$ cat config.mk
export PLATFORM = ihp-sg13g2
export DESIGN_NAME = aer_token_encoder
export DESIGN_NICKNAME = d
export VERILOG_FILES = /design/src/rtl/aer_pkg.sv /design/src/rtl/aer_ack_sync.sv /design/src/rtl/aer_token_encoder.sv
export SDC_FILE = /design/constraint.sdc
export NUM_CORES = 1
export LEC_CHECK = 0
export BUFFER_PORTS_ARGS = -buffer_cell sg13g2_buf_2
export CORE_AREA = 25 25 88 91
export CTS_BUF_LIST = sg13g2_buf_2
export DETAILED_ROUTE_END_ITERATION = 10
export DIE_AREA = 0 0 113 116
export GPL_TIMING_DRIVEN = 0
export PLACE_DENSITY = 0.77
export SLEW_MARGIN = 5
export SYNTH_ARGS = -nofsm -noshare
export SYNTH_HDL_FRONTEND = slang
export SYNTH_SLANG_ARGS = --single-unit
$ cat constraint.sdc
create_clock -name clk -period 1.85 [get_ports clk]
set_clock_uncertainty 0.1 [all_clocks]
set_input_delay 0.2775 -clock clk [delete_from_list [all_inputs] [get_ports clk]]
set_output_delay 0.2775 -clock clk [all_outputs]
set_load 0.005 [all_outputs]
$ cat src/rtl/aer_pkg.sv
// ---------------------------------------------------------------------------
// aer_pkg
// Shared types and constants for the AER token encoder.
//   state_t  : frame position (IDLE, FS, SEL, SEP, DAT, FE)
//   phase_t  : handshake phase within a token state (RAISE, RTZ)
//   TOK_*    : bit positions of the five tokens/acks in a packed vector
//   helpers  : tok_onehot (index -> one-hot), bit_tok (data bit -> token),
//              cnt_width (bit-counter width for a field length)
// ---------------------------------------------------------------------------
package aer_pkg;

    typedef enum logic [2:0] {
        IDLE = 3'd0,
        FS   = 3'd1,
        SEL  = 3'd2,
        SEP  = 3'd3,
        DAT  = 3'd4,
        FE   = 3'd5
    } state_t;

    typedef enum logic {
        RAISE = 1'b0,
        RTZ   = 1'b1
    } phase_t;

    localparam int NUM_TOK = 5;

    localparam logic [2:0] TOK_FS   = 3'd0;
    localparam logic [2:0] TOK_X0   = 3'd1;
    localparam logic [2:0] TOK_ZERO = 3'd2;
    localparam logic [2:0] TOK_ONE  = 3'd3;
    localparam logic [2:0] TOK_FE   = 3'd4;

    function automatic logic [NUM_TOK-1:0] tok_onehot(input logic [2:0] idx);
        return {{(NUM_TOK-1){1'b0}}, 1'b1} << idx;
    endfunction

    function automatic logic [2:0] bit_tok(input logic b);
        return b ? TOK_ONE : TOK_ZERO;
    endfunction

    // A 1-bit field still needs a 1-bit counter.
    function automatic int cnt_width(input int w);
        return (w > 1) ? $clog2(w) : 1;
    endfunction

endpackage

$ cat src/rtl/aer_ack_sync.sv
// ---------------------------------------------------------------------------
// aer_ack_sync
// Two-flop synchroniser for the five decoder ack lines. Used only when the
// build defines AER_ACK_SYNC_EN (decoder on a different clock domain).
// Ports:
//   clk    : system clock
//   reset  : synchronous, active-high reset
//   ack_i  : raw ack vector, indexed by TOK_*
//   ack_o  : synchronised ack vector, two cycles behind ack_i
// ---------------------------------------------------------------------------
module aer_ack_sync
    import aer_pkg::*;
(
    input  logic               clk,
    input  logic               reset,
    input  logic [NUM_TOK-1:0] ack_i,
    output logic [NUM_TOK-1:0] ack_o
);

    logic [NUM_TOK-1:0] meta_q;
    logic [NUM_TOK-1:0] sync_q;

    always_ff @(posedge clk) begin
        if (reset) begin
            meta_q <= '0;
            sync_q <= '0;
        end else begin
            meta_q <= ack_i;
            sync_q <= meta_q;
        end
    end

    assign ack_o = sync_q;

endmodule

$ cat src/rtl/aer_token_encoder.sv
// ---------------------------------------------------------------------------
// aer_token_encoder
// Transmit side of the AER link. Accepts one event (select + data field) and
// sends it as a one-hot token frame:
//   Fs, SEL_W select bits (MSB first), X0, DAT_W data bits (MSB first), Fe
// Each bit is sent as Zero or One. Every token uses a 4-phase return-to-zero
// handshake against its own *_ack line.
// Parameters:
//   SEL_W, DAT_W : select / data field widths
// Ports:
//   clk, reset            : clock, synchronous active-high reset
//   ev_valid / ev_ready   : event request / encoder can accept this cycle
//   ev_sel, ev_data       : event fields, captured on accept
//   Fs, X0, Zero, One, Fe : registered token outputs (at most one high)
//   *_ack                 : decoder acks, one per token
//   busy                  : frame in progress
//   proto_err             : sticky flag, an ack other than the active
//                           token's ack was seen while busy
// Build option:
//   AER_ACK_SYNC_EN : route all acks through a 2-flop synchroniser first.
// ---------------------------------------------------------------------------
module aer_token_encoder
    import aer_pkg::*;
#(
    parameter int SEL_W = 1,
    parameter int DAT_W = 1
) (
    input  logic             clk,
    input  logic             reset,
    input  logic             ev_valid,
    output logic             ev_ready,
    input  logic [SEL_W-1:0] ev_sel,
    input  logic [DAT_W-1:0] ev_data,
    output logic             Fs,
    output logic             X0,
    output logic             Zero,
    output logic             One,
    output logic             Fe,
    input  logic             Fs_ack,
    input  logic             X0_ack,
    input  logic             Zero_ack,
    input  logic             One_ack,
    input  logic             Fe_ack,
    output logic             busy,
    output logic             proto_err
);

    localparam int CNT_W = cnt_width((SEL_W > DAT_W) ? SEL_W : DAT_W);

    logic [NUM_TOK-1:0] ack_raw;
    logic [NUM_TOK-1:0] ack_use;

    assign ack_raw[TOK_FS]   = Fs_ack;
    assign ack_raw[TOK_X0]   = X0_ack;
    assign ack_raw[TOK_ZERO] = Zero_ack;
    assign ack_raw[TOK_ONE]  = One_ack;
    assign ack_raw[TOK_FE]   = Fe_ack;

`ifdef AER_ACK_SYNC_EN
    aer_ack_sync u_ack_sync (
        .clk   (clk),
        .reset (reset),
        .ack_i (ack_raw),
        .ack_o (ack_use)
    );
`else
    assign ack_use = ack_raw;
`endif

    state_t             state_q;
    phase_t             phase_q;
    logic [2:0]         cur_tok_q;   // index of the token being handshaken
    logic [NUM_TOK-1:0] tok_q;
    logic               busy_q;
    logic               proto_err_q;
    logic [CNT_W-1:0]   cnt_q;
    logic [SEL_W-1:0]   sel_q;
    logic [DAT_W-1:0]   dat_q;

    logic               exp_ack;
    logic               stray_ack;
    logic [CNT_W-1:0]   cnt_dec;
    logic [SEL_W-1:0]   sel_shift;
    logic [DAT_W-1:0]   dat_shift;

    state_t             state_d;
    logic [CNT_W-1:0]   cnt_d;
    logic [2:0]         tok_idx_d;

    assign exp_ack   = |(ack_use &  tok_onehot(cur_tok_q));
    assign stray_ack = |(ack_use & ~tok_onehot(cur_tok_q));
    assign cnt_dec   = cnt_q - 1'b1;
    assign sel_shift = sel_q >> cnt_dec;
    assign dat_shift = dat_q >> cnt_dec;

    // Held low during reset; otherwise a new frame may only start once the
    // decoder has released every ack line.
    assign ev_ready = !reset && (state_q == IDLE) && (ack_use == '0);

    // Successor token, used when the current token's RTZ phase completes.
    always_comb begin
        state_d   = IDLE;
        cnt_d     = cnt_q;
        tok_idx_d = TOK_FE;
        case (state_q)
            FS: begin
                state_d   = SEL;
                cnt_d     = CNT_W'(SEL_W - 1);
                tok_idx_d = bit_tok(sel_q[SEL_W-1]);
            end
            SEL: begin
                if (cnt_q == '0) begin
                    state_d   = SEP;
                    tok_idx_d = TOK_X0;
                end else begin
                    state_d   = SEL;
                    cnt_d     = cnt_dec;
                    tok_idx_d = bit_tok(sel_shift[0]);
                end
            end
            SEP: begin
                state_d   = DAT;
                cnt_d     = CNT_W'(DAT_W - 1);
                tok_idx_d = bit_tok(dat_q[DAT_W-1]);
            end
            DAT: begin
                if (cnt_q == '0) begin
                    state_d   = FE;
                    tok_idx_d = TOK_FE;
                end else begin
                    state_d   = DAT;
                    cnt_d     = cnt_dec;
                    tok_idx_d = bit_tok(dat_shift[0]);
                end
            end
            default: begin
                state_d = IDLE;
            end
        endcase
    end

    always_ff @(posedge clk) begin
        if (reset) begin
            state_q     <= IDLE;
            phase_q     <= RAISE;
            cur_tok_q   <= TOK_FS;
            tok_q       <= '0;
            busy_q      <= 1'b0;
            proto_err_q <= 1'b0;
            cnt_q       <= '0;
            sel_q       <= '0;
            dat_q       <= '0;
        end else begin
            if (busy_q && stray_ack) begin
                proto_err_q <= 1'b1;
            end
            case (state_q)
                IDLE: begin
                    if (ev_valid && ev_ready) begin
                        sel_q     <= ev_sel;
                        dat_q     <= ev_data;
                        state_q   <= FS;
                        phase_q   <= RAISE;
                        cur_tok_q <= TOK_FS;
                        tok_q     <= tok_onehot(TOK_FS);
                        busy_q    <= 1'b1;
                    end
                end
                default: begin
                    if (phase_q == RAISE) begin
                        if (exp_ack) begin
                            tok_q   <= '0;
                            phase_q <= RTZ;
                        end
                    end else if (!exp_ack) begin
                        state_q   <= state_d;
                        cnt_q     <= cnt_d;
                        cur_tok_q <= tok_idx_d;
                        phase_q   <= RAISE;
                        if (state_d == IDLE) begin
                            tok_q  <= '0;
                            busy_q <= 1'b0;
                        end else begin
                            tok_q  <= tok_onehot(tok_idx_d);
                        end
                    end
                end
            endcase
        end
    end

    assign Fs        = tok_q[TOK_FS];
    assign X0        = tok_q[TOK_X0];
    assign Zero      = tok_q[TOK_ZERO];
    assign One       = tok_q[TOK_ONE];
    assign Fe        = tok_q[TOK_FE];
    assign busy      = busy_q;
    assign proto_err = proto_err_q;

endmodule

==> results.yml, run 1 <==
power_and_ir_drop:
  power.leakage_nw: 128
  net-switching-power_uw: 91.0
  p_sw_frac: 0.145
  clock_power_share: 0.201
  pwr-share-seq: 0.745
  max-vdd-ir-drop_uv: 2930
  power_per_cell_area_mw_per_mm2: 303
  combPwrFrac: 0.054
  internal-power_uw: 537
clock_network:
  clkLatencyLatePin_ps: 190
  post_cts_resize_count: 0
  post-cts-setup-buffer-count: 0
  cts_tree: "done"
  clock-root-buffer: "sg13g2_buf_2"
  clock_sink_count: 16
  htree_num_levels: 2
  clockBufferDepth: 2
  cts_buffers: 5
  hold_buffers: 0
  clk_pin_slew_ps: 50
logic_synthesis:
  synth.distinct_cells: 27
  compound_cell_area_share_of_the_yosys_netlist: 0.154
  synth_area_mm2: 0.00175
  post-synth-top-area-fraction: 0.449
  postSynth.topFlopCell: "sg13g2_dfrbpq_1"
  portion_of_the_post_synthesis_area_used_by_sequential_elements: 0.449
  avgSynthCellArea_um2: 16.5
  postSynthRegisterBits: 16
  synth-warning-count: 1
  post_synth_and_or_nand_nor_area_fraction: 0.240
  post_synth_inst_count: 106
  synth_comb_area_leader: "simple AND/OR/NAND/NOR gates"
  yosys-top-cells-count: "sg13g2_dfrbpq_1, sg13g2_a21oi_1, sg13g2_nand2_1"
  synth_xor_area_frac: 0.0166
  synth_mux_area_frac: 0.0748
  synthTopCellsByArea: "sg13g2_dfrbpq_1, sg13g2_a21oi_1, sg13g2_mux2_1"
  synthMostInstantiatedCell: "sg13g2_dfrbpq_1"
  synth_top_cell_by_area: "sg13g2_dfrbpq_1"
global_routing:
  groute.usage.overall: 0.0361
  vias_in_the_first_global_route: 854
  largest_net_degree_at_the_start_of_global_routing: 9
  overflow: 0
  grt_pass1_wl_um: 5130
  antenna_violations_before_repair: 0
timing:
  unrepaired_setup_endpoints_after_global_routing: "false"
  finalMaxSlewViolations: 0
  setup_viol: 0
  finalWorstSetupSlack_ps: 264
  worst_slew_pin_tran_ps: 200
  report.final.hold_viol_count: 0
  finalCritPeriodShare: 0.857
  holdWs_ps: 160
  slew-limit-headroom: 0.920
  fin_setup_tns_ps: 0
  maxClockFrequency_ghz: 0.631
  pins_over_their_fanout_limit: 0
  layout_min_cycle_time_ps: 1590
routing:
  vias: 820
  drt_first_pass_iters: 4
  route.final.wire_length_um: 3140
  detail_route.vias_per_cell: 5.62
  route.detailed.wl_per_inst_um: 21.5
  detailedRoute.firstIterationViolations: 92
  drc_errors: 0
  ant_nets: 0
placement:
  buffer_ports.inserted: 16
  dp_cells: 141
  gp_congestion: 0.504
  pre_cts_slack_ps: 213
  place_hpwl_um: 2540
final_layout:
  antenna_cells_inserted: 0
  final_net_count: 158
  nFillCells: 246
  area_growth_from_synthesis_to_final_layout_pct: 18.8
  post-route-util: 0.517
  final_layout_size_suffix_gt1_frac: 0.240
  final_cell_count_no_fill: 146
worst_setup_path:
  timing.critical_path.cells: "mux2_1 > or2_2 > a22oi_1 > a21oi_2 > buf_8 > buf_1 > o21ai_1 > a21oi_1"
  cpLargestDelayFamily: "compound AO/OA/AOI/OAI gates"
  critical_path_required_ps: 1810
  slowest_delay_ps: 260
  worst_setup_path_end_kind: "flip-flop"
  setup.worst_path.start_class: "flip-flop"
  worst-r2r-cell-count: 8
  critical_path_buffers_and_inverters: 2
  cp_num_cells: 8
  critical_path_arrival_ps: 1550
  critical_path.slowest_cell: "sg13g2_dfrbpq_1"
  critical_path_class: "flip-flop to flip-flop"
  critPathMaxFanout: 8
min_path:
  min_delay_path_depth: 3
  holdCritPathClass: "input pin to flip-flop"
die:
  die_h_um: 116
  die_w_um: 113
  die-area_mm2: 0.0131
  rows: 17
  nWellTaps: 0
  floorplan.core_area_mm2: 0.00401
  initial_cell_density_of_the_core: 0.435
  ioPinCount: 18
job:
  cap_violations: 0
run_status:
  outcome: "complete, no violations"
## area by class of cell
type	count	area (um^2)	area share
inverter	4	21.8	0.0105
tie	16	116	0.0560
multi-input combinational	81	847	0.409
buffer	4	85.3	0.0411
sequential	16	784	0.378
clock buffer	5	45.4	0.0219
timing repair buffer	20	174	0.0840
## per-stage QoR
step / cell area, um^2 / total power [mW]
floorplan: 1850 / 0.495
global placement: 2000 / 0.506
detailed placement: 2030 / 0.508
CTS: 2070 / 0.632
global route: 2070 / 0.651
finish: 2070 / 0.628
## worst reg2reg max path, delay by kind of cell (launching register included)
kind	cells	stage delay, ps
AOI/OAI and AO/OA	4	530
buffers and inverters	2	240
DFF	1	260
muxes	1	200
and+or+nand+nor	1	130
## state kept, by name (all words and copies together), names as in the netlist
name       cells
dat_q          1
cur_tok_q      3
proto_err      1
phase_q        1
tok_q          5
sel_q          1
state_q        3
busy           1
## kinds of logic after synthesis
kind of cell,after synthesis
simple gates,45
compound gates,27
flops,16
buf+inv,8
mux,7
xor+xnor,2
other cells,1
## path summary, 6_finish.rpt
kind	slack (ps)	start	endpoint
worst max-delay path	260	cur_tok_q[1]	busy
worst min-delay path	160	reset	phase_q
worst max register to register	260	cur_tok_q[1]	busy
worst min register to register	210	sel_q	sel_q
## cell usage in the layout (no fill, tap or decap), types with 2 or more instances in the layout
cell,count
sg13g2_buf_2,21
sg13g2_nor2b_1,6
sg13g2_inv_1,4
sg13g2_a21oi_2,2
sg13g2_xnor2_1,2
sg13g2_mux2_1,5
sg13g2_a21o_1,3
sg13g2_a21oi_1,15
sg13g2_or2_2,2
sg13g2_nand3_1,3
sg13g2_or3_2,2
sg13g2_nand2_1,10
sg13g2_nor3_1,4
sg13g2_tiehi,16
sg13g2_buf_8,3
sg13g2_buf_1,4
sg13g2_nand2b_1,5
sg13g2_mux2_2,2
sg13g2_dfrbpq_1,16
sg13g2_o21ai_1,6
sg13g2_nor4_1,2
sg13g2_nor2_1,6
## routing by layer
metal   up-vias  track usage  wire (um)
Metal5        -            0          0
Metal3        6       0.0515       1260
Metal1      445            -          -
Metal4        0     0.000352         34
Metal2      369       0.0970       1850
## power by group through the flow
stage               Sequential [mW]  Combinational (mW)  Clock (mW)
floorplan                     0.474              0.0210           0
global placement              0.474              0.0314           0
detailed placement            0.474              0.0334           0
CTS                           0.467              0.0336       0.131
global route                  0.466              0.0375       0.147
finish                        0.468              0.0338       0.126
No activity file was read; power rests on OpenSTA's default activity.
==> run 2: changes to the inputs <==
Settings changed: CELL_PAD_IN_SITES_DETAIL_PLACEMENT set to 0, CELL_PAD_IN_SITES_GLOBAL_PLACEMENT set to 1, CORE_AREA 25 25 88 91 to not set, CORE_MARGIN set to 25, CORE_UTILIZATION set to 45, DIE_AREA 0 0 113 116 to not set, PLACE_DENSITY 0.77 to 0.92.
==> run 2 against run 1 <==
Against the previous run:
- clock-buffer cell count is the same
- first-iteration DRC count is 54% lower
- non-clock buffer count is the same
- sequential power about the same
- hold slack gained 4.5 ps
- utilization rose by 4.1 points
- critical path type unchanged
==> results.yml, run 2 (synthesized netlist as in run 1, its figures left out) <==
die:
  nWellTaps: 0
  die-area_mm2: 0.0126
  die_w_um: 112
  initial_cell_density_of_the_core: 0.470
  rows: 16
  die_h_um: 112
  ioPinCount: 18
  floorplan.core_area_mm2: 0.00372
worst_setup_path:
  critical_path_required_ps: 1810
  worst-r2r-cell-count: 8
  crit-reg2reg-launch: "cur_tok_q[1]"
  critical_path_arrival_ps: 1580
  setup.worst_path.start_class: "flip-flop"
  timing.critical_path.cells: "mux2_1 > or2_2 > a22oi_1 > a21oi_2 > buf_8 > buf_1 > nand2b_1 > a21oi_1"
  r2r_end: "cur_tok_q[2]"
  critPathMaxFanout: 8
  slowest_delay_ps: 260
  critical_path_buffers_and_inverters: 2
  cpLargestDelayFamily: "compound AO/OA/AOI/OAI gates"
  critical_path_class: "flip-flop to flip-flop"
  reg2reg_setup_slack_ps: 230
  critical_path.slowest_cell: "sg13g2_dfrbpq_1"
  worst_setup_path_end_kind: "flip-flop"
clock_network:
  clock_sink_count: 16
  post_cts_resize_count: 0
  cts_buffers: 5
  post-cts-setup-buffer-count: 0
  clockBufferDepth: 2
  cts_tree: "done"
  hold_buffers: 0
  htree_num_levels: 2
  clk_pin_slew_ps: 50
  clkLatencyLatePin_ps: 180
  clock-root-buffer: "sg13g2_buf_2"
timing:
  maxClockFrequency_ghz: 0.617
  finalWorstSetupSlack_ps: 230
  slew-limit-headroom: 0.906
  finalCritPeriodShare: 0.876
  finalMaxSlewViolations: 0
  report.final.hold_viol_count: 0
  fin_setup_tns_ps: 0
  setup_viol: 0
  unrepaired_setup_endpoints_after_global_routing: "false"
  worst_slew_pin_tran_ps: 235
  layout_min_cycle_time_ps: 1620
  pins_over_their_fanout_limit: 0
min_path:
  worstHoldStart: "reset"
  holdCritPathClass: "input pin to flip-flop"
  min_delay_path_depth: 3
  min_to: "busy"
final_layout:
  biggestRegsByFlops: "tok_q (5), cur_tok_q (3), state_q (3)"
  layout_common_cells: "sg13g2_buf_2, sg13g2_dfrbpq_1, sg13g2_tiehi"
  final_net_count: 158
  flip_flop_count_of_the_largest_register_all_copies_and_words_added: 5
  nFillCells: 221
  area_growth_from_synthesis_to_final_layout_pct: 18.8
  final_layout_size_suffix_gt1_frac: 0.240
  antenna_cells_inserted: 0
  final_cell_count_no_fill: 146
  layout.cells.most_common: "sg13g2_buf_2"
  top_register: "tok_q"
routing:
  drc_errors: 0
  route.detailed.wl_per_inst_um: 21.2
  route.final.wire_length_um: 3100
  detailedRoute.firstIterationViolations: 42
  vias: 823
  drt_first_pass_iters: 4
  detail_route.vias_per_cell: 5.64
  ant_nets: 0
placement:
  gp_congestion: 0.486
  buffer_ports.inserted: 16
  pre_cts_slack_ps: 223
  place_hpwl_um: 2550
  dp_cells: 141
global_routing:
  grt_pass1_wl_um: 4820
  largest_net_degree_at_the_start_of_global_routing: 9
  overflow: 0
  antenna_violations_before_repair: 0
  vias_in_the_first_global_route: 787
  groute.usage.overall: 0.0357
run_status:
  outcome: "complete, no violations"
job:
  cap_violations: 0
power_and_ir_drop:
  power_per_cell_area_mw_per_mm2: 303
  power.leakage_nw: 111
  max-vdd-ir-drop_uv: 2210
-- run 2: cell counts in the layout (fill, tap and decap cells not counted) --
Identical to the previous run, type by type.
-- run 2: power breakdown --
part	total (mW)	internal (mW)	switching, mW
logic	0.0343	0.0164	0.0179
registers	0.468	0.467	0.000535
clock network	0.126	0.0534	0.0730
total	0.628	0.537	0.0914
-- run 2: how the worst max path moves through the flow --
stage	startpoint	endpoint	cells after the start
2_1_floorplan	state_q[1]	busy	7
3_3_place_gp	Zero_ack	state_q[2]	8
3_5_place_dp	Zero_ack	cur_tok_q[2]	9
4_1_cts	cur_tok_q[1]	cur_tok_q[2]	8
5_1_grt	cur_tok_q[1]	cur_tok_q[2]	8
6_report	cur_tok_q[1]	cur_tok_q[2]	8
-- run 2: cell type report --
class / count / area, um^2 / area share
plain buffers: 4 / 85.3 / 0.0411
clock buffers: 5 / 45.4 / 0.0219
inverters: 4 / 21.8 / 0.0105
repair buffers: 20 / 174 / 0.0840
tie cells: 16 / 116 / 0.0560
multi-input cells: 81 / 847 / 0.409
flip-flops and latches: 16 / 784 / 0.378
-- run 2: routing by layer --
layer | vias up | track usage | wire length (um)
Metal4 | 0 | 0 | 28
Metal2 | 369 | 0.0965 | 1820
Metal3 | 10 | 0.0517 | 1250
Metal5 | - | 0 | 0
Metal1 | 444 | - | -
-- run 2: worst min-delay path: stages --
cell and delay, ps:
sg13g2_buf_8 50, sg13g2_buf_8 60, sg13g2_a21oi_1 30
-- run 2: stage by stage --
step / power (mW) / util / instance area (um^2) / hold WS (ps)
CTS: 0.631 / 0.558 / 2070 / 166
floorplan: 0.495 / - / 1850 / 173
global placement: 0.506 / 0.538 / 2000 / 188
finish: 0.628 / 0.558 / 2070 / 165
global route: 0.651 / 0.558 / 2070 / 156
detailed placement: 0.508 / 0.546 / 2030 / 195
==> run 3: changes to the inputs <==
Settings changed: CAP_MARGIN set to 20, CTS_BUF_LIST sg13g2_buf_2 to sg13g2_buf_4 sg13g2_buf_8.
==> run 3 against run 2 <==
Against the previous run:
- via count shrank 1.7%
- design area grew 1.3%
- die area is the same
==> results.yml, run 3 (synthesized netlist as in run 1, its figures left out) <==
global_routing:
  largest_net_degree_at_the_start_of_global_routing: 9
  grt_pass1_wl_um: 4790
  antenna_violations_before_repair: 0
  overflow: 0
  vias_in_the_first_global_route: 787
  groute.usage.overall: 0.0359
worst_setup_path:
  critical_path_buffers_and_inverters: 2
  setup.worst_path.start_class: "flip-flop"
  slowest_delay_ps: 260
  cpLargestDelayFamily: "compound AO/OA/AOI/OAI gates"
  worst-r2r-cell-count: 8
  reg2reg_setup_slack_ps: 240
  critical_path.slowest_cell: "sg13g2_dfrbpq_1"
  crit-reg2reg-launch: "cur_tok_q[1]"
  critical_path_required_ps: 1810
  critPathMaxFanout: 8
  r2r_end: "cur_tok_q[2]"
  critical_path.startpoint: "cur_tok_q[1]"
  critical_path_arrival_ps: 1570
  worst_setup_path_end_kind: "flip-flop"
  timing.critical_path.cells: "mux2_1 > or2_2 > a22oi_1 > a21oi_2 > buf_8 > buf_1 > nand2b_1 > a21oi_1"
  cp_num_cells: 8
  critical_path_class: "flip-flop to flip-flop"
  worstSetupEndpoint: "cur_tok_q[2]"
clock_network:
  hold_buffers: 0
  clkLatencyLatePin_ps: 180
  clockBufferDepth: 2
  post_cts_resize_count: 0
  clock-root-buffer: "sg13g2_buf_4"
  cts_buffers: 5
  cts_tree: "done"
  htree_num_levels: 2
  clk_pin_slew_ps: 30
  post-cts-setup-buffer-count: 0
  clock_sink_count: 16
final_layout:
  top_register: "tok_q"
  antenna_cells_inserted: 0
  final_layout_size_suffix_gt1_frac: 0.240
  area_growth_from_synthesis_to_final_layout_pct: 20.4
  layout_common_cells: "sg13g2_dfrbpq_1, sg13g2_tiehi, sg13g2_buf_2"
  multiInputGateArea_um2: 847
  flip_flop_count_of_the_largest_register_all_copies_and_words_added: 5
  nFillCells: 217
  final-seq-area_um2: 784
  biggestRegsByFlops: "tok_q (5), cur_tok_q (3), state_q (3)"
  final_net_count: 158
die:
  rows: 16
  die_h_um: 112
  die-area_mm2: 0.0126
  floorplan.core_area_mm2: 0.00372
  ioPinCount: 18
  die_w_um: 112
  nWellTaps: 0
  initial_cell_density_of_the_core: 0.470
job:
  cap_violations: 0
routing:
  vias: 809
  route.detailed.wl_per_inst_um: 21.1
  route.final.wire_length_um: 3080
  detailedRoute.firstIterationViolations: 54
  drc_errors: 0
  ant_nets: 0
  detail_route.vias_per_cell: 5.54
  drt_first_pass_iters: 4
timing:
  fin_setup_tns_ps: 0
  pins_over_their_fanout_limit: 0
  finalCritPeriodShare: 0.871
  finalMaxSlewViolations: 0
  maxClockFrequency_ghz: 0.621
  setup_viol: 0
  holdWs_ps: 170
  report.final.hold_viol_count: 0
  unrepaired_setup_endpoints_after_global_routing: "false"
  worst_slew_pin_tran_ps: 232
  layout_min_cycle_time_ps: 1610
  slew-limit-headroom: 0.908
power_and_ir_drop:
  power_per_cell_area_mw_per_mm2: 322
  power.leakage_nw: 110
  max-vdd-ir-drop_uv: 2220
placement:
  buffer_ports.inserted: 16
  gp_congestion: 0.486
  place_hpwl_um: 2550
min_path:
  holdCritPathClass: "input pin to flip-flop"
run_status:
  outcome: "complete, no violations"
-- run 3: changes by cell type in the layout (fill, tap and decap cells not counted) --
cell          change
sg13g2_buf_2      -5
sg13g2_buf_4      +5
-- run 3: worst min-delay path, delay by kind of cell --
| kind | cells | cell delay, ps |
|---|---|---|
| buffers and inverters | 1 | 60 |
| and+or+nand+nor | 1 | 30 |
| AOI/OAI and AO/OA | 1 | 50 |
-- run 3: metal layers --
layer | GRT usage | vias to the layer above | routed length, um
Metal5 | 0 | - | 0
Metal4 | 0 | 0 | 36
Metal3 | 0.0546 | 11 | 1260
Metal1 | - | 447 | -
Metal2 | 0.0939 | 351 | 1780
-- run 3: metrics by stage --
step,total power [mW],area [um^2],std cells,setup slack (ps),util
4_1_cts,0.683,2100,146,224,0.565
3_3_place_gp,0.506,2000,137,403,0.538
6_report,0.677,2100,146,239,0.565
5_1_grt,0.704,2100,146,122,0.565
3_5_place_dp,0.508,2030,141,223,0.546
2_1_floorplan,0.495,1850,121,550,-
-- run 3: report_power, final --
part           internal (mW)  switching (mW)
registers              0.469        0.000540
logic                 0.0164          0.0177
clock network         0.0988          0.0748
total                  0.584          0.0931
-- run 3: final cells by class --
class | count | share of cell area
tie cells | 16 | 0.0553
plain buffers | 4 | 0.0406
repair buffers | 20 | 0.0829
multi-input cells | 81 | 0.403
flip-flops and latches | 16 | 0.373
clock buffers | 5 | 0.0345
inverters | 4 | 0.0104
-- run 3: worst min-delay path by stage --
stage / from / endpoint / slack [ps] / depth (start not counted)
floorplan: dat_q / dat_q / 170 / 2
global placement: dat_q / dat_q / 190 / 2
detailed placement: sel_q / sel_q / 190 / 2
CTS: reset / busy / 170 / 3
global route: ev_sel / sel_q / 160 / 3
finish: ev_sel / sel_q / 170 / 3
